This run uses the ASAP7 PDK with modified .lib files. The gates' delay, capacitance and power values were changed, so the results differ from those of the original ASAP7. The other PDK files (.lef, .gds, wire RC) are unchanged.

[config.mk]
export PLATFORM = asap7
export DESIGN_NAME = port_ctrl_arbiter
export DESIGN_NICKNAME = d
export VERILOG_FILES = /design/src/rtl/port_ctrl_arbiter.sv
export SDC_FILE = /design/constraint.sdc
export NUM_CORES = 1
export LEC_CHECK = 0
export BC_NLDM_LIB_FILES = /design/modified/asap7sc7p5t_AO_RVT_FF_nldm_211120.lib /design/modified/asap7sc7p5t_INVBUF_RVT_FF_nldm_220122.lib /design/modified/asap7sc7p5t_OA_RVT_FF_nldm_211120.lib /design/modified/asap7sc7p5t_SIMPLE_RVT_FF_nldm_211120.lib /design/modified/asap7sc7p5t_SEQ_RVT_FF_nldm_220123.lib
export BUFFER_PORTS_ARGS = -buffer_cell BUFx2_ASAP7_75t_R
export CORE_ASPECT_RATIO = 1.2
export CORE_MARGIN = 0.75
export CORE_UTILIZATION = 40
export CORNER = BC
export CTS_CLUSTER_DIAMETER = 50
export DETAILED_ROUTE_END_ITERATION = 8
export PLACE_DENSITY = 0.68
export SYNTH_ARGS = -nofsm -noshare
export SYNTH_HDL_FRONTEND = slang
export SYNTH_SLANG_ARGS = --single-unit
[constraint.sdc]
# times in ps, capacitances in fF
create_clock -name clk -period 510 [get_ports clk]
set_clock_uncertainty 15 [all_clocks]
set_input_delay 76.5 -clock clk [delete_from_list [all_inputs] [get_ports clk]]
set_output_delay 76.5 -clock clk [all_outputs]
set_load 2 [all_outputs]
[src/rtl/port_ctrl_arbiter.sv]
// port_ctrl_arbiter: shares the TRIS/PORT write path of one I/O port between
// the CPU (always wins) and NREQ peripherals. Peripherals take turns through a
// round-robin req/gnt handshake with a bounded hold time and masked writes.
module port_ctrl_arbiter #(
  parameter int              WIDTH      = 8,
  parameter int              NREQ       = 2,
  parameter int              HOLD_MAX   = 16,
  parameter logic [WIDTH-1:0] RESET_TRIS = '1,
  parameter logic [WIDTH-1:0] RESET_PORT = '0
) (
  input  logic                  clk,
  input  logic                  rst_n,
  input  logic [WIDTH-1:0]      cpu_tris_in,
  input  logic                  cpu_tris_wr_en,
  input  logic [WIDTH-1:0]      cpu_port_in,
  input  logic                  cpu_port_wr_en,
  input  logic [NREQ-1:0]       req,
  output logic [NREQ-1:0]       gnt,
  input  logic [NREQ*WIDTH-1:0] per_mask,
  input  logic [NREQ*WIDTH-1:0] per_tris_in,
  input  logic [NREQ*WIDTH-1:0] per_port_in,
  input  logic [NREQ-1:0]       per_tris_wr_en,
  input  logic [NREQ-1:0]       per_port_wr_en,
  output logic [WIDTH-1:0]      tris_in,
  output logic [WIDTH-1:0]      port_in,
  output logic                  tris_wr_en,
  output logic                  port_wr_en,
  output logic                  conflict,
  output logic                  timeout
);

  localparam int IW = (NREQ > 1) ? $clog2(NREQ) : 1;
  localparam int CW = $clog2(HOLD_MAX);

  localparam logic [0:0] IDLE = 1'b0;
  localparam logic [0:0] OWN  = 1'b1;

  logic [0:0]       state_reg;
  logic [IW-1:0]    owner_reg;
  logic [IW-1:0]    rr_ptr_reg;
  logic [CW-1:0]    hold_cnt_reg;
  logic [WIDTH-1:0] tris_sh_reg;
  logic [WIDTH-1:0] port_sh_reg;
  logic             tris_wr_en_reg;
  logic             port_wr_en_reg;
  logic             conflict_reg;
  logic             timeout_reg;

  logic [NREQ-1:0]  req_rot;
  logic             pick_valid;
  logic [IW-1:0]    pick_idx;
  logic [IW-1:0]    owner_succ;
  logic             owner_req;
  logic             owner_at_limit;
  logic             own_tris_wr;
  logic             own_port_wr;
  logic [WIDTH-1:0] own_mask;
  logic [WIDTH-1:0] own_tris_data;
  logic [WIDTH-1:0] own_port_data;
  logic [WIDTH-1:0] tris_next;
  logic [WIDTH-1:0] port_next;

  // Grant is decoded from the registered owner so it changes only on edges.
  genvar gi;
  generate
    for (gi = 0; gi < NREQ; gi++) begin : g_gnt
      assign gnt[gi] = (state_reg == OWN) && (owner_reg == IW'(gi));
    end
  endgenerate

  // Rotate requests so bit k is requester (rr_ptr + k) mod NREQ.
  assign req_rot = NREQ'({req, req} >> rr_ptr_reg);

  // Pick the first rotated request; scanning downward lets the lowest offset win.
  always_comb begin
    pick_valid = 1'b0;
    pick_idx   = '0;
    for (int k = NREQ - 1; k >= 0; k--) begin
      if (req_rot[k]) begin
        pick_valid = 1'b1;
        pick_idx   = IW'((int'(rr_ptr_reg) + k) % NREQ);
      end
    end
  end

  assign owner_succ     = (owner_reg == IW'(NREQ - 1)) ? '0 : owner_reg + IW'(1);
  assign owner_req      = |(req & gnt);
  assign owner_at_limit = (hold_cnt_reg == CW'(HOLD_MAX - 1));
  assign own_tris_wr    = |(per_tris_wr_en & gnt);
  assign own_port_wr    = |(per_port_wr_en & gnt);

  // Select the current owner's mask and data (gnt is one-hot or zero).
  always_comb begin
    own_mask      = '0;
    own_tris_data = '0;
    own_port_data = '0;
    for (int i = 0; i < NREQ; i++) begin
      if (gnt[i]) begin
        own_mask      = own_mask      | per_mask[i*WIDTH +: WIDTH];
        own_tris_data = own_tris_data | per_tris_in[i*WIDTH +: WIDTH];
        own_port_data = own_port_data | per_port_in[i*WIDTH +: WIDTH];
      end
    end
  end

  // CPU writes replace the full register; owner writes only touch masked bits.
  always_comb begin
    tris_next = cpu_tris_wr_en ? cpu_tris_in
                               : (tris_sh_reg & ~own_mask) | (own_tris_data & own_mask);
    port_next = cpu_port_wr_en ? cpu_port_in
                               : (port_sh_reg & ~own_mask) | (own_port_data & own_mask);
  end

  // Ownership FSM: round-robin grant, release on req drop or hold timeout.
  always_ff @(posedge clk) begin
    if (!rst_n) begin
      state_reg    <= IDLE;
      owner_reg    <= '0;
      rr_ptr_reg   <= '0;
      hold_cnt_reg <= '0;
      timeout_reg  <= 1'b0;
    end else begin
      timeout_reg <= 1'b0;
      case (state_reg)
        IDLE: begin
          if (pick_valid) begin
            state_reg    <= OWN;
            owner_reg    <= pick_idx;
            hold_cnt_reg <= '0;
          end
        end
        OWN: begin
          hold_cnt_reg <= hold_cnt_reg + CW'(1);
          if (!owner_req || owner_at_limit) begin
            state_reg    <= IDLE;
            rr_ptr_reg   <= owner_succ;
            hold_cnt_reg <= '0;
            timeout_reg  <= owner_req;
          end
        end
        default: state_reg <= IDLE;
      endcase
    end
  end

  // Write path: shadows track the last issued value; strobes last one cycle.
  always_ff @(posedge clk) begin
    if (!rst_n) begin
      tris_sh_reg    <= RESET_TRIS;
      port_sh_reg    <= RESET_PORT;
      tris_wr_en_reg <= 1'b0;
      port_wr_en_reg <= 1'b0;
      conflict_reg   <= 1'b0;
    end else begin
      tris_wr_en_reg <= cpu_tris_wr_en | own_tris_wr;
      port_wr_en_reg <= cpu_port_wr_en | own_port_wr;
      conflict_reg   <= (cpu_tris_wr_en & own_tris_wr) | (cpu_port_wr_en & own_port_wr);
      if (cpu_tris_wr_en || own_tris_wr) tris_sh_reg <= tris_next;
      if (cpu_port_wr_en || own_port_wr) port_sh_reg <= port_next;
    end
  end

  assign tris_in    = tris_sh_reg;
  assign port_in    = port_sh_reg;
  assign tris_wr_en = tris_wr_en_reg;
  assign port_wr_en = port_wr_en_reg;
  assign conflict   = conflict_reg;
  assign timeout    = timeout_reg;

endmodule

[asap7_excerpts/config.mk]
# Excerpt of asap7/config.mk
# The design's config.mk overrides what is set with ?=.
export DONT_USE_CELLS          = *x1p*_ASAP7* *xp*_ASAP7*
export DONT_USE_CELLS          += SDF* ICG*
export IO_PLACER_H             ?= M4
export IO_PLACER_V             ?= M5
export PLACE_DENSITY ?= 0.60
export MIN_ROUTING_LAYER       ?= M2
export MIN_CLK_ROUTING_LAYER   ?= M4
export MAX_ROUTING_LAYER       ?= M7
[asap7_excerpts/tech.lef]
# Excerpt of asap7/lef/asap7_tech_1x_201209.lef
LAYER M1
  TYPE ROUTING ;
  DIRECTION VERTICAL ;
  PITCH 0.036 ;
  WIDTH 0.018 ;
END M1
LAYER M2
  TYPE ROUTING ;
  DIRECTION HORIZONTAL ;
  WIDTH 0.018 ;
  PITCH 0.045 0.036 ;
END M2
LAYER M3
  TYPE ROUTING ;
  DIRECTION VERTICAL ;
  PITCH 0.036 ;
  WIDTH 0.018 ;
END M3
LAYER M4
  TYPE ROUTING ;
  DIRECTION HORIZONTAL ;
  PITCH 0.048 ;
  WIDTH 0.024 ;
END M4
LAYER M5
  TYPE ROUTING ;
  DIRECTION VERTICAL ;
  PITCH 0.048 ;
  WIDTH 0.024 ;
END M5
LAYER M6
  TYPE ROUTING ;
  DIRECTION HORIZONTAL ;
  PITCH 0.064 ;
  WIDTH 0.032 ;
END M6
LAYER M7
  TYPE ROUTING ;
  DIRECTION VERTICAL ;
  PITCH 0.064 ;
  WIDTH 0.032 ;
  TYPE ROUTING ;
  DIRECTION VERTICAL ;
END M7
# Excerpt of asap7/lef/asap7sc7p5t_28_R_1x_220121a.lef
SITE asap7sc7p5t
  CLASS CORE ;
  SIZE 0.054 BY 0.270 ;
END asap7sc7p5t
[asap7_excerpts/setRC.tcl]
# Excerpt of asap7/setRC.tcl
# Resistance in kohm and capacitance in fF, per um of wire. Final timing uses extracted values instead.
set_layer_rc -layer M2 -resistance 4.62311E-02 -capacitance 1.84542E-01
set_layer_rc -layer M3 -resistance 3.63251E-02 -capacitance 1.53955E-01
set_layer_rc -layer M4 -resistance 2.03083E-02 -capacitance 1.89434E-01
set_layer_rc -layer M5 -resistance 1.93005E-02 -capacitance 1.71593E-01
set_layer_rc -layer M6 -resistance 1.18619E-02 -capacitance 1.76146E-01
set_layer_rc -layer M7 -resistance 1.25311E-02 -capacitance 1.47030E-01
set_wire_rc -signal -resistance 3.23151E-02 -capacitance 1.73323E-01
set_wire_rc -clock -resistance 5.13971E-02 -capacitance 1.44549E-01
[asap7_excerpts/modified/cells.lib]
/* modified .lib: these are not the original PDK's values */
/* An excerpt, not the whole library; the values are the modified ones that the flow read. Cells:
   for some kinds of gate, the type with the most total area after synthesis of the first run. It
   also covers part of the worst setup path after layout of the first run. Delay tables are given
   for some arcs of that path, cut to the rows and columns near its slews and loads. Further tables
   are examples, with their first few index points only. Units and nominal conditions, the same in
   each file, are given once. Other cells, attributes and tables are omitted. */
/* /design/modified/asap7sc7p5t_AO_RVT_FF_nldm_211120.lib (modified) */
library (asap7sc7p5t_AO_RVT_FF_nldm_211120) {
  delay_model : table_lookup;
  capacitive_load_unit (1,ff);
  leakage_power_unit : "1pW";
  time_unit : "1ps";
  voltage_unit : "1V";
  nom_voltage : 0.77;
  lu_table_template (delay_template_7x7_x1) {
    variable_1 : input_net_transition;
    variable_2 : total_output_net_capacitance;
  }
  power_lut_template (power_template_7x7_x1) {
    variable_1 : input_transition_time;
    variable_2 : total_output_net_capacitance;
  }
  cell (AO32x1_ASAP7_75t_R) {
    area : 0.11664;
    leakage_power () {
      value : 63.2185;
    }
    pin (Y) {
      direction : output;
      function : "(A1 * A2 * A3) + (B1 * B2)";
      max_capacitance : 46.08;
      timing () {
        related_pin : "A1";
        timing_sense : positive_unate;
        timing_type : combinational;
        cell_rise (delay_template_7x7_x1) {
          index_1 ("5, 10");
          index_2 ("0.72, 1.44, 2.88");
          values ( \
            "17.4439, 20.2278, 24.97", \
            "18.8524, 21.6301, 26.3806" \
          );
        }
      }
      internal_power () {
        related_pin : "B2";
        when : "(!A1 * !A2 * !A3 * B1)";
        rise_power (power_template_7x7_x1) {
          index_1 ("5, 10");
          index_2 ("0.72, 1.44, 2.88");
          values ( \
            "0.121018, 0.125421, 0.130417", \
            "0.117574, 0.121669, 0.126627" \
          );
        }
      }
    }
    pin (A1) {
      direction : input;
      capacitance : 0.567052;
      rise_capacitance : 0.562054;
      fall_capacitance : 0.567052;
    }
    pin (A2) {
      direction : input;
      capacitance : 0.479132;
      rise_capacitance : 0.479132;
      fall_capacitance : 0.475716;
    }
    pin (A3) {
      direction : input;
      capacitance : 0.527797;
      rise_capacitance : 0.527797;
      fall_capacitance : 0.524109;
    }
    pin (B1) {
      direction : input;
      capacitance : 0.495627;
      rise_capacitance : 0.494862;
      fall_capacitance : 0.495627;
    }
    pin (B2) {
      direction : input;
      capacitance : 0.451951;
      rise_capacitance : 0.451951;
      fall_capacitance : 0.446714;
    }
  }
}
/* /design/modified/asap7sc7p5t_INVBUF_RVT_FF_nldm_220122.lib (modified) */
library (asap7sc7p5t_INVBUF_RVT_FF_nldm_211120) {
  lu_table_template (delay_template_7x7_x1) {
    variable_1 : input_net_transition;
    variable_2 : total_output_net_capacitance;
  }
  cell (BUFx2_ASAP7_75t_R) {
    area : 0.0729;
    leakage_power () {
      value : 46.9684;
    }
    pin (Y) {
      direction : output;
      function : "A";
      max_capacitance : 92.16;
      timing () {
        related_pin : "A";
        timing_sense : positive_unate;
        timing_type : combinational;
        cell_fall (delay_template_7x7_x1) {
          index_1 ("10, 20");
          index_2 ("1.44, 2.88");
          values ( \
            "18.0396, 20.6941", \
            "21.7903, 24.4553" \
          );
        }
      }
    }
    pin (A) {
      direction : input;
      capacitance : 0.628976;
      rise_capacitance : 0.628976;
      fall_capacitance : 0.62861;
    }
  }
  cell (INVx1_ASAP7_75t_R) {
    area : 0.04374;
    leakage_power () {
      value : 28.3761;
    }
    pin (Y) {
      direction : output;
      function : "!A";
      max_capacitance : 46.08;
      timing () {
        related_pin : "A";
        timing_sense : negative_unate;
        timing_type : combinational;
        cell_rise (delay_template_7x7_x1) {
          index_1 ("5, 10");
          index_2 ("0.72, 1.44");
          values ( \
            "6.53804, 9.02404", \
            "8.3986, 11.141" \
          );
        }
      }
    }
    pin (A) {
      direction : input;
      capacitance : 0.567484;
      rise_capacitance : 0.567453;
      fall_capacitance : 0.567484;
    }
  }
}
/* /design/modified/asap7sc7p5t_OA_RVT_FF_nldm_211120.lib (modified) */
library (asap7sc7p5t_OA_RVT_FF_nldm_211120) {
  lu_table_template (delay_template_7x7_x1) {
    variable_1 : input_net_transition;
    variable_2 : total_output_net_capacitance;
  }
  cell (OAI21x1_ASAP7_75t_R) {
    area : 0.11664;
    leakage_power () {
      value : 43.0401;
    }
    pin (Y) {
      direction : output;
      function : "(!A1 * !A2) + (!B)";
      max_capacitance : 46.08;
      timing () {
        related_pin : "A1";
        timing_sense : negative_unate;
        timing_type : combinational;
        cell_rise (delay_template_7x7_x1) {
          index_1 ("5, 10, 20");
          index_2 ("0.72, 1.44");
          values ( \
            "8.61523, 10.7802", \
            "10.3164, 12.4474", \
            "13.1553, 15.7912" \
          );
        }
      }
    }
    pin (A1) {
      direction : input;
      capacitance : 1.06572;
      rise_capacitance : 1.06572;
      fall_capacitance : 1.05343;
    }
    pin (A2) {
      direction : input;
      capacitance : 0.927871;
      rise_capacitance : 0.926745;
      fall_capacitance : 0.927871;
    }
    pin (B) {
      direction : input;
      capacitance : 1.18585;
      rise_capacitance : 1.18531;
      fall_capacitance : 1.18585;
    }
  }
}
/* /design/modified/asap7sc7p5t_SIMPLE_RVT_FF_nldm_211120.lib (modified) */
library (asap7sc7p5t_SIMPLE_RVT_FF_nldm_250407) {
  lu_table_template (delay_template_7x7) {
    variable_1 : input_net_transition;
    variable_2 : total_output_net_capacitance;
  }
  power_lut_template (power_template_7x7) {
    variable_1 : input_transition_time;
    variable_2 : total_output_net_capacitance;
  }
  cell (AND2x2_ASAP7_75t_R) {
    area : 0.08748;
    cell_leakage_power : 40.2114;
    leakage_power () {
      value : 40.2114;
    }
    pin (Y) {
      direction : output;
      function : "(A * B)";
      max_capacitance : 92.16;
      timing () {
        related_pin : "A";
        timing_sense : positive_unate;
        timing_type : combinational;
        cell_fall (delay_template_7x7) {
          index_1 ("80, 160, 320");
          index_2 ("1.44, 2.88, 5.76");
          values ( \
            "61.5006, 66.3271, 74.04", \
            "81.8429, 87.2137, 95.528", \
            "112.288, 118.392, 127.588" \
          );
        }
      }
      internal_power () {
        related_pin : "B";
        rise_power (power_template_7x7) {
          index_1 ("5, 10, 20");
          index_2 ("1.44, 2.88, 5.76");
          values ( \
            "0.675645, 0.698207, 0.719923", \
            "0.665428, 0.68515, 0.709063", \
            "0.652571, 0.664769, 0.690384" \
          );
        }
      }
    }
    pin (A) {
      direction : input;
      capacitance : 0.554216;
      rise_capacitance : 0.554216;
      fall_capacitance : 0.543151;
    }
    pin (B) {
      direction : input;
      capacitance : 0.565471;
      rise_capacitance : 0.564616;
      fall_capacitance : 0.565471;
    }
  }
  cell (NAND2x1_ASAP7_75t_R) {
    area : 0.08748;
    cell_leakage_power : 48.195;
    leakage_power () {
      value : 48.195;
    }
    pin (Y) {
      direction : output;
      function : "(!A) + (!B)";
      max_capacitance : 46.08;
      timing () {
        related_pin : "A";
        timing_sense : negative_unate;
        timing_type : combinational;
        cell_rise (delay_template_7x7) {
          index_1 ("5, 10");
          index_2 ("0.72, 1.44");
          values ( \
            "13.7262, 17.2702", \
            "16.6273, 20.1925" \
          );
        }
      }
    }
    pin (A) {
      direction : input;
      capacitance : 0.949502;
      rise_capacitance : 0.949502;
      fall_capacitance : 0.919873;
    }
    pin (B) {
      direction : input;
      capacitance : 0.950884;
      rise_capacitance : 0.949467;
      fall_capacitance : 0.950884;
    }
  }
  cell (NOR2x1_ASAP7_75t_R) {
    area : 0.08748;
    cell_leakage_power : 25.2301;
    leakage_power () {
      value : 25.2301;
    }
    pin (Y) {
      direction : output;
      function : "(!A * !B)";
      max_capacitance : 46.08;
      timing () {
        related_pin : "A";
        timing_sense : negative_unate;
        timing_type : combinational;
        cell_rise (delay_template_7x7) {
          index_1 ("5, 10, 20");
          index_2 ("0.72, 1.44");
          values ( \
            "11.8068, 15.094", \
            "13.9276, 17.3197", \
            "16.6598, 20.7042" \
          );
        }
      }
    }
    pin (A) {
      direction : input;
      capacitance : 0.893341;
      rise_capacitance : 0.863255;
      fall_capacitance : 0.893341;
    }
    pin (B) {
      direction : input;
      capacitance : 0.905436;
      rise_capacitance : 0.905436;
      fall_capacitance : 0.903829;
    }
  }
  cell (OR4x1_ASAP7_75t_R) {
    area : 0.10206;
    cell_leakage_power : 47.1202;
    leakage_power () {
      value : 47.1202;
    }
    pin (Y) {
      direction : output;
      function : "(A) + (B) + (C) + (D)";
      max_capacitance : 46.08;
      timing () {
        related_pin : "A";
        timing_sense : positive_unate;
        timing_type : combinational;
        cell_rise (delay_template_7x7) {
          index_1 ("5, 10, 20");
          index_2 ("0.72, 1.44");
          values ( \
            "12.4857, 15.0636", \
            "14.2697, 16.8507", \
            "16.7288, 19.3614" \
          );
        }
      }
    }
    pin (A) {
      direction : input;
      capacitance : 0.643791;
      rise_capacitance : 0.643791;
      fall_capacitance : 0.642272;
    }
    pin (B) {
      direction : input;
      capacitance : 0.601372;
      rise_capacitance : 0.590101;
      fall_capacitance : 0.601372;
    }
    pin (C) {
      direction : input;
      capacitance : 0.600087;
      rise_capacitance : 0.587673;
      fall_capacitance : 0.600087;
    }
    pin (D) {
      direction : input;
      capacitance : 0.617834;
      rise_capacitance : 0.604337;
      fall_capacitance : 0.617834;
    }
  }
}
/* /design/modified/asap7sc7p5t_SEQ_RVT_FF_nldm_220123.lib (modified) */
library (asap7sc7p5t_SEQ_RVT_FF_nldm_220123) {
  lu_table_template (delay_template_7x7) {
    variable_1 : input_net_transition;
    variable_2 : total_output_net_capacitance;
  }
  power_lut_template (passive_power_template_7x1) {
    variable_1 : input_transition_time;
  }
  cell (DFFHQNx1_ASAP7_75t_R) {
    area : 0.2916;
    leakage_power () {
      value : 88.9118;
    }
    pin (QN) {
      direction : output;
      function : "IQN";
      max_capacitance : 46.08;
    }
    pin (CLK) {
      direction : input;
      capacitance : 0.54811;
      rise_capacitance : 0.543321;
      fall_capacitance : 0.54811;
      internal_power () {
        when : "(!D * !QN)";
        fall_power (passive_power_template_7x1) {
          index_1 ("5, 10, 20");
          values ( \
            "1.2263, 1.2164, 1.20759" \
          );
        }
      }
    }
    pin (D) {
      direction : input;
      capacitance : 0.652417;
      rise_capacitance : 0.652417;
      fall_capacitance : 0.650219;
    }
    ff (IQN,IQNN) {
      clocked_on : "CLK";
      next_state : "!D";
    }
  }
  cell (DFFHQNx2_ASAP7_75t_R) {
    area : 0.30618;
    pin (QN) {
      direction : output;
      function : "IQN";
      max_capacitance : 92.16;
      timing () {
        related_pin : "CLK";
        timing_sense : non_unate;
        timing_type : rising_edge;
        cell_fall (delay_template_7x7) {
          index_1 ("20, 40, 80");
          index_2 ("11.52, 23.04, 46.08, 92.16");
          values ( \
            "109.149, 135.881, 183.505, 274.885", \
            "115.818, 142.557, 190.182, 281.569", \
            "124.56, 151.323, 199.004, 290.357" \
          );
        }
      }
    }
    pin (CLK) {
      direction : input;
      capacitance : 0.548057;
      rise_capacitance : 0.543286;
      fall_capacitance : 0.548057;
    }
    pin (D) {
      direction : input;
      capacitance : 0.652631;
      rise_capacitance : 0.652631;
      fall_capacitance : 0.650404;
    }
    ff (IQN,IQNN) {
      clocked_on : "CLK";
      next_state : "!D";
    }
  }
}
The following results are with the modified .lib, not the original.
-- The excerpt's cells in the synthesized netlist of the first run
- cells by type (cell type ; number ; area (µm²)):
    DFFHQNx1 ; 27 ; 7.873
    AND2x2 ; 28 ; 2.449
    AO32x1 ; 17 ; 1.983
    OR4x1 ; 17 ; 1.735
    INVx1 ; 39 ; 1.706
    NAND2x1 ; 18 ; 1.575
    OAI21x1 ; 10 ; 1.166
    NOR2x1 ; 11 ; 0.962
    BUFx2 ; 11 ; 0.802
    types not in the excerpt (18) ; 106 ; 10.498
    all cells ; 284 ; 30.749

-- Worst setup path after layout of the first run, arc by arc
Extracted parasitics: loads include the wires, and delays are computed at the effective capacitance, not at the whole load.
- path type: register to output
- launch clock arrival: 46.4 ps
- arcs (cell type ; timing arc ; edges ; wire delay to the input (ps) ; input transition (ps) ; fanout ; load (fF) ; arc delay (ps)):
    DFFHQNx2 ; CLK -> QN ; rise -> fall ; 0.0 ; 44.7 ; 39 ; 31.27 ; 156.5
    AND2x2 ; A -> Y ; fall -> fall ; 9.0 ; 165.0 ; 1 ; 0.77 ; 80.3
    BUFx2 ; A -> Y ; fall -> fall ; 0.1 ; 19.6 ; 1 ; 2.15 ; 22.9
- arrival: 315.3 ps
- required time: 418.5 ps
- setup slack: 103.2 ps

The following results are with the modified .lib, not the original.
==> results of run 1 <==
-- cells by family (layout without fill, tap and decap cells) --
group	count (synthesis)	count (layout)	share of synthesized area, %
AOI/OAI and AO/OA	68	68	23.9
buffers and inverters	61	141	12.6
DFF	27	27	25.6
and+or+nand+nor	128	128	38.0
-- cells in the mapped netlist (all sizes together) --
cell type | count | share of area [%]
AND2 | 28 | 8.0
AND3 | 30 | 9.0
AND4 | 1 | 0.33
AND5 | 2 | 0.76
AO21 | 19 | 5.5
AO32 | 17 | 6.4
AOI21 | 10 | 3.8
AOI211 | 1 | 0.57
BUF | 20 | 6.4
DFFHQN | 27 | 26
INV | 41 | 6.2
NAND2 | 18 | 5.1
NOR2 | 11 | 3.1
OA21 | 8 | 2.7
OA211 | 3 | 1.1
OAI21 | 10 | 3.8
OR3 | 21 | 6.1
OR4 | 17 | 5.6
-- power breakdown --
group	internal, uW	switching, uW	leakage, uW	total, uW
Combinational	46.6	33.0	0.0112	79.7
Clock	15.5	27.3	0.000141	42.7
Sequential	143	4.82	0.00250	148
Total	205	65.1	0.0139	270
-- final cells by class --
class	instances	area, sq um
clock buffer	3	0.219
clock inverter	1	0.102
fill	459	37.3
inverter	41	1.91
multi-input combinational	196	19.0
sequential	27	7.90
tap	70	2.04
timing repair buffer	96	7.01
-- stage by stage --
step                      instances  setup slack, ps  area (sq um)
after floorplan                 284              253          30.7
after global placement          430              155          37.9
after detailed placement        430              153          37.9
after CTS                       434              104          38.2
after global routing            434             92.0          38.2
final                           434              103          38.2
-- critical path, delay by kind of cell, from the launching register on --
kind          cells  cell delay [ps]
buf+inv           1               23
flops             1              157
simple gates      1               80
-- how the worst max path moves through the flow --
stage,startpoint,endpoint,slack (ps),cells after the start
6_report,owner_reg$_SDFFE_PN0P_,gnt[0],103,2
5_1_grt,state_reg$_SDFF_PN0_,gnt[0],92,4
3_5_place_dp,owner_reg$_SDFFE_PN0P_,hold_cnt_reg[1]$_SDFFE_PN0P_,153,4
2_1_floorplan,state_reg$_SDFF_PN0_,gnt[1],253,3
3_3_place_gp,owner_reg$_SDFFE_PN0P_,hold_cnt_reg[1]$_SDFFE_PN0P_,155,4
4_1_cts,owner_reg$_SDFFE_PN0P_,gnt[0],104,2
-- metal layers --
| metal | GRT usage, % | vias up | wire length (um) |
|---|---|---|---|
| M7 | 0 | - | 0 |
| M6 | 0 | 0 | 0 |
| M5 | 2.57 | 0 | 32 |
| M4 | 3.05 | 39 | 78 |
| M3 | 15.4 | 184 | 310 |
| M2 | 18.5 | 1369 | 273 |
| M1 | - | 1149 | - |
==> metrics, run 1 <==
status=finished clean; clk sinks=27; first-pass GRT wire length=around 1.1 mm; reg2reg path depth=4; number of H-tree levels=1; GRT Total Usage=roughly 8.1%; Mapped Cells=approximately 280; Inserted Clock Buffers=3; VDD IR-drop max=between 1.5 and 2 mV; initial core utilization=around two fifths; Final TNS setup=0 ps; #FFs+latches synth=27; Mapped Nets=between 300 and 400; hold path depth=3; CTS tree=built; final setup fails=0; DR pass1 iterations=4; root buf cell=BUFx2; CP required=419 ps; Max Cap Viol=0; kind of critical path=register to primary output; largest net degree at the start of global routing=between 40 and 50; Worst-path clk slew=approximately 45 ps; Fmax=~2500 MHz; Post-Synthesis Cell Area=30.7 sq um; die area=106 sq um; commonest cells after routing, fill and taps aside=98 x BUFx2, 39 x INVx1, 28 x AND2x2; worst skew pair latency=about 47 ps; worst-path fanout max=39; CP Capture Type=primary output; GP Congestion=0.566; Vias per Instance=~6.3; IO buf count=95; grt total ovfl=0; Post-CTS Resized=0; number of diodes=0; r2r setup slk=approximately 150 ps; final WL=about 690 um; I/O pins=96; DRT antenna net count=0; Lkg Pwr=roughly 0.014 uW; worst reg2reg path startpoint=owner_reg$_SDFFE_PN0P_; synthesized area per cell=about 0.11 sq um; Power, Total=270 uW; Core ar.=75.5 sq um; post-layout util=roughly half; WP data arrival=315 ps; final period utilization=between 70 and 80%; Avg WL per Cell=1.60 um; RSZ-0062 raised after global routing=false; Die X=9.50 um; Row Count=35; via count=~2700; HPWL after DPL=about 550 um; hold path start=cpu_port_in[4]; CTS Hold Buffers Added=0; FF-to-FF End=hold_cnt_reg[1]$_SDFFE_PN0P_; ratio of cells with drive above 1 in the final layout=between 40% and 50%; crit start category=register; Slew HR=between 40 and 50%; hold slack=26.7 ps; Tightest Pin Transition=~190 ps; most common cell after layout, fill and taps aside=BUFx2; Area Growth Syn to Fin=24.2%; Final min period=approximately 410 ps; Post-CTS Setup Bufs=0; worst path cell trace=AND2x2, BUFx2; crit-path max cell delay=about 160 ps; sequential fraction of the synthesis area=25.6%; Clock Path Buffers=2; power per cell area=7080 nW/um^2; HP Class=primary input to register; vias in the first global route=between 2000 and 3000; max-slew violation count=0; DRT iter0 DRCs=94; Layout Nets=439; Slowest-stage cell, CP=DFFHQNx2; Final Hold Violating Endpoints=0; yosys warns=1; Endpoint, Worst Hold=port_in[4]$_SDFFE_PN0P_; synth unique cells=27; Die H=11.1 um; DRC Markers=0
No activity file was read; power rests on OpenSTA's default activity.
==> inputs of run 2 (changes only) <==
ABC_AREA = 1   (was unset)
clock period = 390 ps   (was 510 ps; I/O delays follow)
The following results are with the modified .lib, not the original.
==> metrics, run 2 <==
final setup fails=0; M3 Use GR=approximately 18%; final WL=around 770 um; DR pass1 iterations=2; crit start category=register; Synth top cells by count=58 x INVx1, 33 x AOI21x1, 27 x DFFHQNx1; Worst-path clk slew=roughly 46 ps; sequential fraction of the synthesis area=~24%; Row Count=36; CTS tree=built; final period utilization=about nine tenths; Mapped Cells=around 270; M4 Use GR=under 10%; grt total ovfl=0; initial core utilization=roughly 40%; RSZ-0062 raised after global routing=false; vias in the first global route=around 2800; Slew HR=56.3%; predominant post-synthesis flop cell=DFFHQNx1; Post-Synthesis Cell Area=~32 sq um; Most Crowded Layer GR=M2; failing checks=negative hold slack; worst reg2reg path startpoint=state_reg$_SDFF_PN0_; synth unique cells=29; number of diodes=0; root buf cell=BUFx2; Inserted Clock Buffers=3; Final TNS setup=0 ps; CP Capture Type=primary output; hold path start=cpu_tris_in[1]; Die X=~9.7 um; worst skew pair latency=between 40 and 50 ps; HPWL after DPL=approximately 640 um; Vias per Instance=a little over 6; HP Class=primary input to register; Core ar.=around 80 sq um; max-slew violation count=0; Fmax=around 2800 MHz; commonest cells after routing, fill and taps aside=104 x BUFx2, 59 x INVx1, 33 x AOI21x1; Final min period=between 300 and 400 ps; I/O pins=96; CTS Hold Buffers Added=5; WP data arrival=281 ps; largest net degree at the start of global routing=19; Clock Path Buffers=2; top cell type's share of synthesized area=24.3%; DRC Markers=0; Synth area leaders=DFFHQNx1 24%, AOI21x1 12%, INVx1 7.8%; #FFs+latches synth=27; Post-CTS Setup Bufs=0; IO buf count=95; Post-CTS Resized=0; Tightest Pin Transition=roughly 140 ps; DRT antenna net count=0; Max Cap Viol=0; Die H=approximately 11 um; kind of critical path=register to primary output; Lkg Pwr=between 0.01 and 0.015 uW; reg2reg path depth=7; Endpoint, Worst Hold=tris_in[1]$_SDFFE_PN1P_; synthesized area per cell=0.122 sq um; FFs w/ async S/R, synth=0%; DRT iter0 DRCs=43; clk sinks=27; worst-path fanout max=13; grt M2 use=a little under a fifth; first-pass GRT wire length=1.24 mm; yosys warns=1; number of H-tree levels=1; status=finished with violations; GP Congestion=0.561; power per cell area=8770 nW/um^2; VDD IR-drop max=2.11 mV; most common cell after layout, fill and taps aside=BUFx2; Mapped Nets=340; via count=between 2000 and 3000; Final Hold Violating Endpoints=1; post-layout util=between 50% and 60%; GRT Total Usage=approximately 8.6%; FF-to-FF End=tris_in[7]$_SDFFE_PN1P_; top-count cell post-synth=INVx1; die area=between 100 and 150 sq um; r2r setup slk=roughly 55 ps; Layout Nets=437; Yosys top cell by area=DFFHQNx1; ratio of cells with drive above 1 in the final layout=approximately 36%; Avg WL per Cell=between 1.5 and 2 um; hold slack=-1.23 ps; hold path depth=3; Area Growth Syn to Fin=26.3%; CP required=around 320 ps
-- run 2: area by class of cell --
class / count / area, sq um
Inverter: 60 / 2.84
Clock buffer: 3 / 0.219
Tap cell: 72 / 2.10
Fill cell: 440 / 38.8
Timing Repair Buffer: 105 / 7.71
Multi-Input combinational cell: 166 / 20.1
Sequential cell: 27 / 7.87
Clock inverter: 1 / 0.0437
-- run 2: report_power, final --
group	switching, uW	leakage [uW]	internal [uW]
clock network	34.9	0.0000846	16.6
registers	3.05	0.00246	187
logic	60.1	0.0106	56.9
-- run 2: routing by layer --
layer / wire, um / vias up
M7: 0 / -
M6: 0 / 0
M5: 43 / 0
M4: 62 / 51
M3: 370 / 157
M2: 288 / 1374
M1: - / 1096
-- run 2: metrics by stage --
stage,cell area (sq um),total power [uW],instances,setup WS [ps]
2_1_floorplan,32.4,278,266,118
6_report,40.9,359,434,35.9
3_5_place_dp,40.2,312,424,66.7
5_1_grt,40.9,368,434,26.5
3_3_place_gp,40.2,311,424,72.1
4_1_cts,40.9,360,433,33.9
-- run 2: worst max path at each step --
stage	from	end	slack, ps	depth (start not counted)
2_1_floorplan	owner_reg$_SDFFE_PN0P_	port_in[7]$_SDFFE_PN0P_	118	5
3_3_place_gp	state_reg$_SDFF_PN0_	tris_in[6]$_SDFFE_PN1P_	72	7
3_5_place_dp	state_reg$_SDFF_PN0_	tris_in[7]$_SDFFE_PN1P_	67	7
4_1_cts	owner_reg$_SDFFE_PN0P_	gnt[0]	34	4
5_1_grt	owner_reg$_SDFFE_PN0P_	gnt[0]	27	4
6_report	owner_reg$_SDFFE_PN0P_	gnt[0]	36	4
-- run 2: worst max-delay path, stage by stage, from the launching register on --
cell and delay (ps):
DFFHQNx1 82, BUFx3 40, INVx1 34, NOR2x2 43, BUFx2 32
-- run 2: cell families (layout without fill, tap and decap cells) --
| group | after synthesis | in the layout | synth area share (%) |
|---|---|---|---|
| AOI/OAI and AO/OA | 119 | 119 | 45.5 |
| buffers and inverters | 73 | 169 | 13.5 |
| and+or+nand+nor | 47 | 47 | 16.6 |
| DFF | 27 | 27 | 24.3 |
==> inputs of run 3 (changes only) <==
==> constraint.sdc (replaced) <==
# times in ps, capacitances in fF
create_clock -name clk -period 390 [get_ports clk]
set_clock_uncertainty 15 [all_clocks]
set_input_delay 78 -clock clk [delete_from_list [all_inputs] [get_ports clk]]
set_output_delay 78 -clock clk [all_outputs]
set_load 2 [all_outputs]
The following results are with the modified .lib, not the original.
==> metrics, run 3 (synthesized netlist as in run 2, its figures left out) <==
status=finished clean; Clock Path Buffers=2; Final Hold Violating Endpoints=0; largest net degree at the start of global routing=19; hold path start=cpu_tris_in[6]; worst reg2reg path startpoint=state_reg$_SDFF_PN0_; crit-path max cell delay=~83 ps; worst-path fanout max=13; r2r setup slk=56 ps; Row Count=36; crit path from=owner_reg$_SDFFE_PN0P_; WP data arrival=roughly 280 ps; CP required=slightly below 300 ps; commonest cells after routing, fill and taps aside=98 x BUFx2, 59 x INVx1, 33 x AOI21x1; Lkg Pwr=0.0131 uW; DRT iter0 DRCs=49; most common cell after layout, fill and taps aside=BUFx2; clk sinks=27; via count=around 2700; Final min period=371 ps; Post-CTS Resized=0; CTS tree=built; GRT Total Usage=8.38%; Inserted Clock Buffers=3; power per cell area=between 8000 and 9000 nW/um^2; Final TNS setup=0 ps; root buf cell=BUFx2; kind of critical path=register to primary output; GP Congestion=0.569; IO buf count=95; VDD IR-drop max=slightly above 2 mV; worst path cell trace=BUFx3, INVx1, NOR2x2, BUFx2; Power, Total=about 360 uW; number of diodes=0; area of the multi-input gates=around 20 sq um; final period utilization=between 90% and 100%; HPWL after DPL=610 um; max-slew violation count=0; CP endpoint=gnt[0]; Core ar.=~80 sq um; Die X=slightly below 10 um; I/O pins=between 90 and 100; Tightest Pin Transition=139 ps; FF-to-FF End=tris_in[3]$_SDFFE_PN1P_; hold path depth=3; final setup fails=0; initial core utilization=about two fifths; worst skew pair latency=about 47 ps; CTS Hold Buffers Added=0; grt total ovfl=0; Area Growth Syn to Fin=25.7%; reg2reg path depth=7; Slowest-stage cell, CP=DFFHQNx1; Layout Nets=between 400 and 500; Vias per Instance=6.33; Worst-path clk slew=45 ps; DRT antenna net count=0; Max Cap Viol=0; Die H=between 10 and 15 um; CP Capture Type=primary output; number of H-tree levels=1; Fmax=between 2000 and 3000 MHz; RSZ-0062 raised after global routing=false; final WL=around 740 um; DR pass1 iterations=2; vias in the first global route=2695; HP Class=primary input to register; filler cell count=491; die area=~110 sq um; first-pass GRT wire length=1.21 mm; ratio of cells with drive above 1 in the final layout=about a third; Slew HR=around 57%; register area=about 7.9 sq um; DRC Markers=0; Avg WL per Cell=approximately 1.7 um; crit start category=register
[run 3: layout make-up]
class / instances / share of cell area [%]
clock inverter: 1 / 0.107
sequential: 27 / 19.3
tap: 72 / 5.15
inverter: 60 / 6.98
clock buffer: 3 / 0.537
timing repair buffer: 101 / 18.4
multi-input combinational: 166 / 49.5
[run 3: where the power goes]
| part | total, uW | switching (uW) | internal [uW] |
|---|---|---|---|
| combinational | 116 | 59.3 | 56.6 |
| sequential | 190 | 3.02 | 187 |
| clock | 51.4 | 34.9 | 16.5 |
| total | 358 | 97.2 | 260 |
[run 3: repair_timing]
| action | in CTS | in global routing |
|---|---|---|
| endpoints found under the setup margin | 0 | 1 |
| setup buffers | 0 | 2 |
| hold endpoints to repair | 0 | 0 |
[run 3: routing by layer]
metal | share of wire (%) | global-route usage (%) | wire length [um]
M7 | 0 | 0 | 0
M6 | 0 | 0 | 0
M5 | 5.3 | 2.51 | 39
M4 | 8.9 | 2.45 | 66
M3 | 49 | 17.5 | 360
M2 | 37 | 18.1 | 276
[run 3: worst min-delay path by stage]
stage	end	slack, ps
after floorplan	port_in[0]$_SDFFE_PN0P_	49
after global placement	hold_cnt_reg[3]$_SDFFE_PN0P_	50
after detailed placement	port_in[1]$_SDFFE_PN0P_	51
after CTS	tris_in[6]$_SDFFE_PN1P_	18
after global routing	tris_in[6]$_SDFFE_PN1P_	16
final	tris_in[6]$_SDFFE_PN1P_	18
[run 3: through the flow]
step,std cells,util [%],setup slack [ps],area (sq um),hold slack [ps]
final,430,51.1,18.7,40.7,18.4
after floorplan,266,-,113,32.4,49.0
after detailed placement,424,50.5,70.3,40.3,51.1
after global placement,424,50.5,73.8,40.3,50.4
after CTS,428,50.8,13.5,40.6,18.0
after global routing,430,51.1,5.85,40.7,16.1
[run 3: worst max-delay path, delay by kind of cell (launching register included)]
family | cells | cell delay, ps
buffers and inverters | 3 | 104
DFF | 1 | 83
and+or+nand+nor | 1 | 41
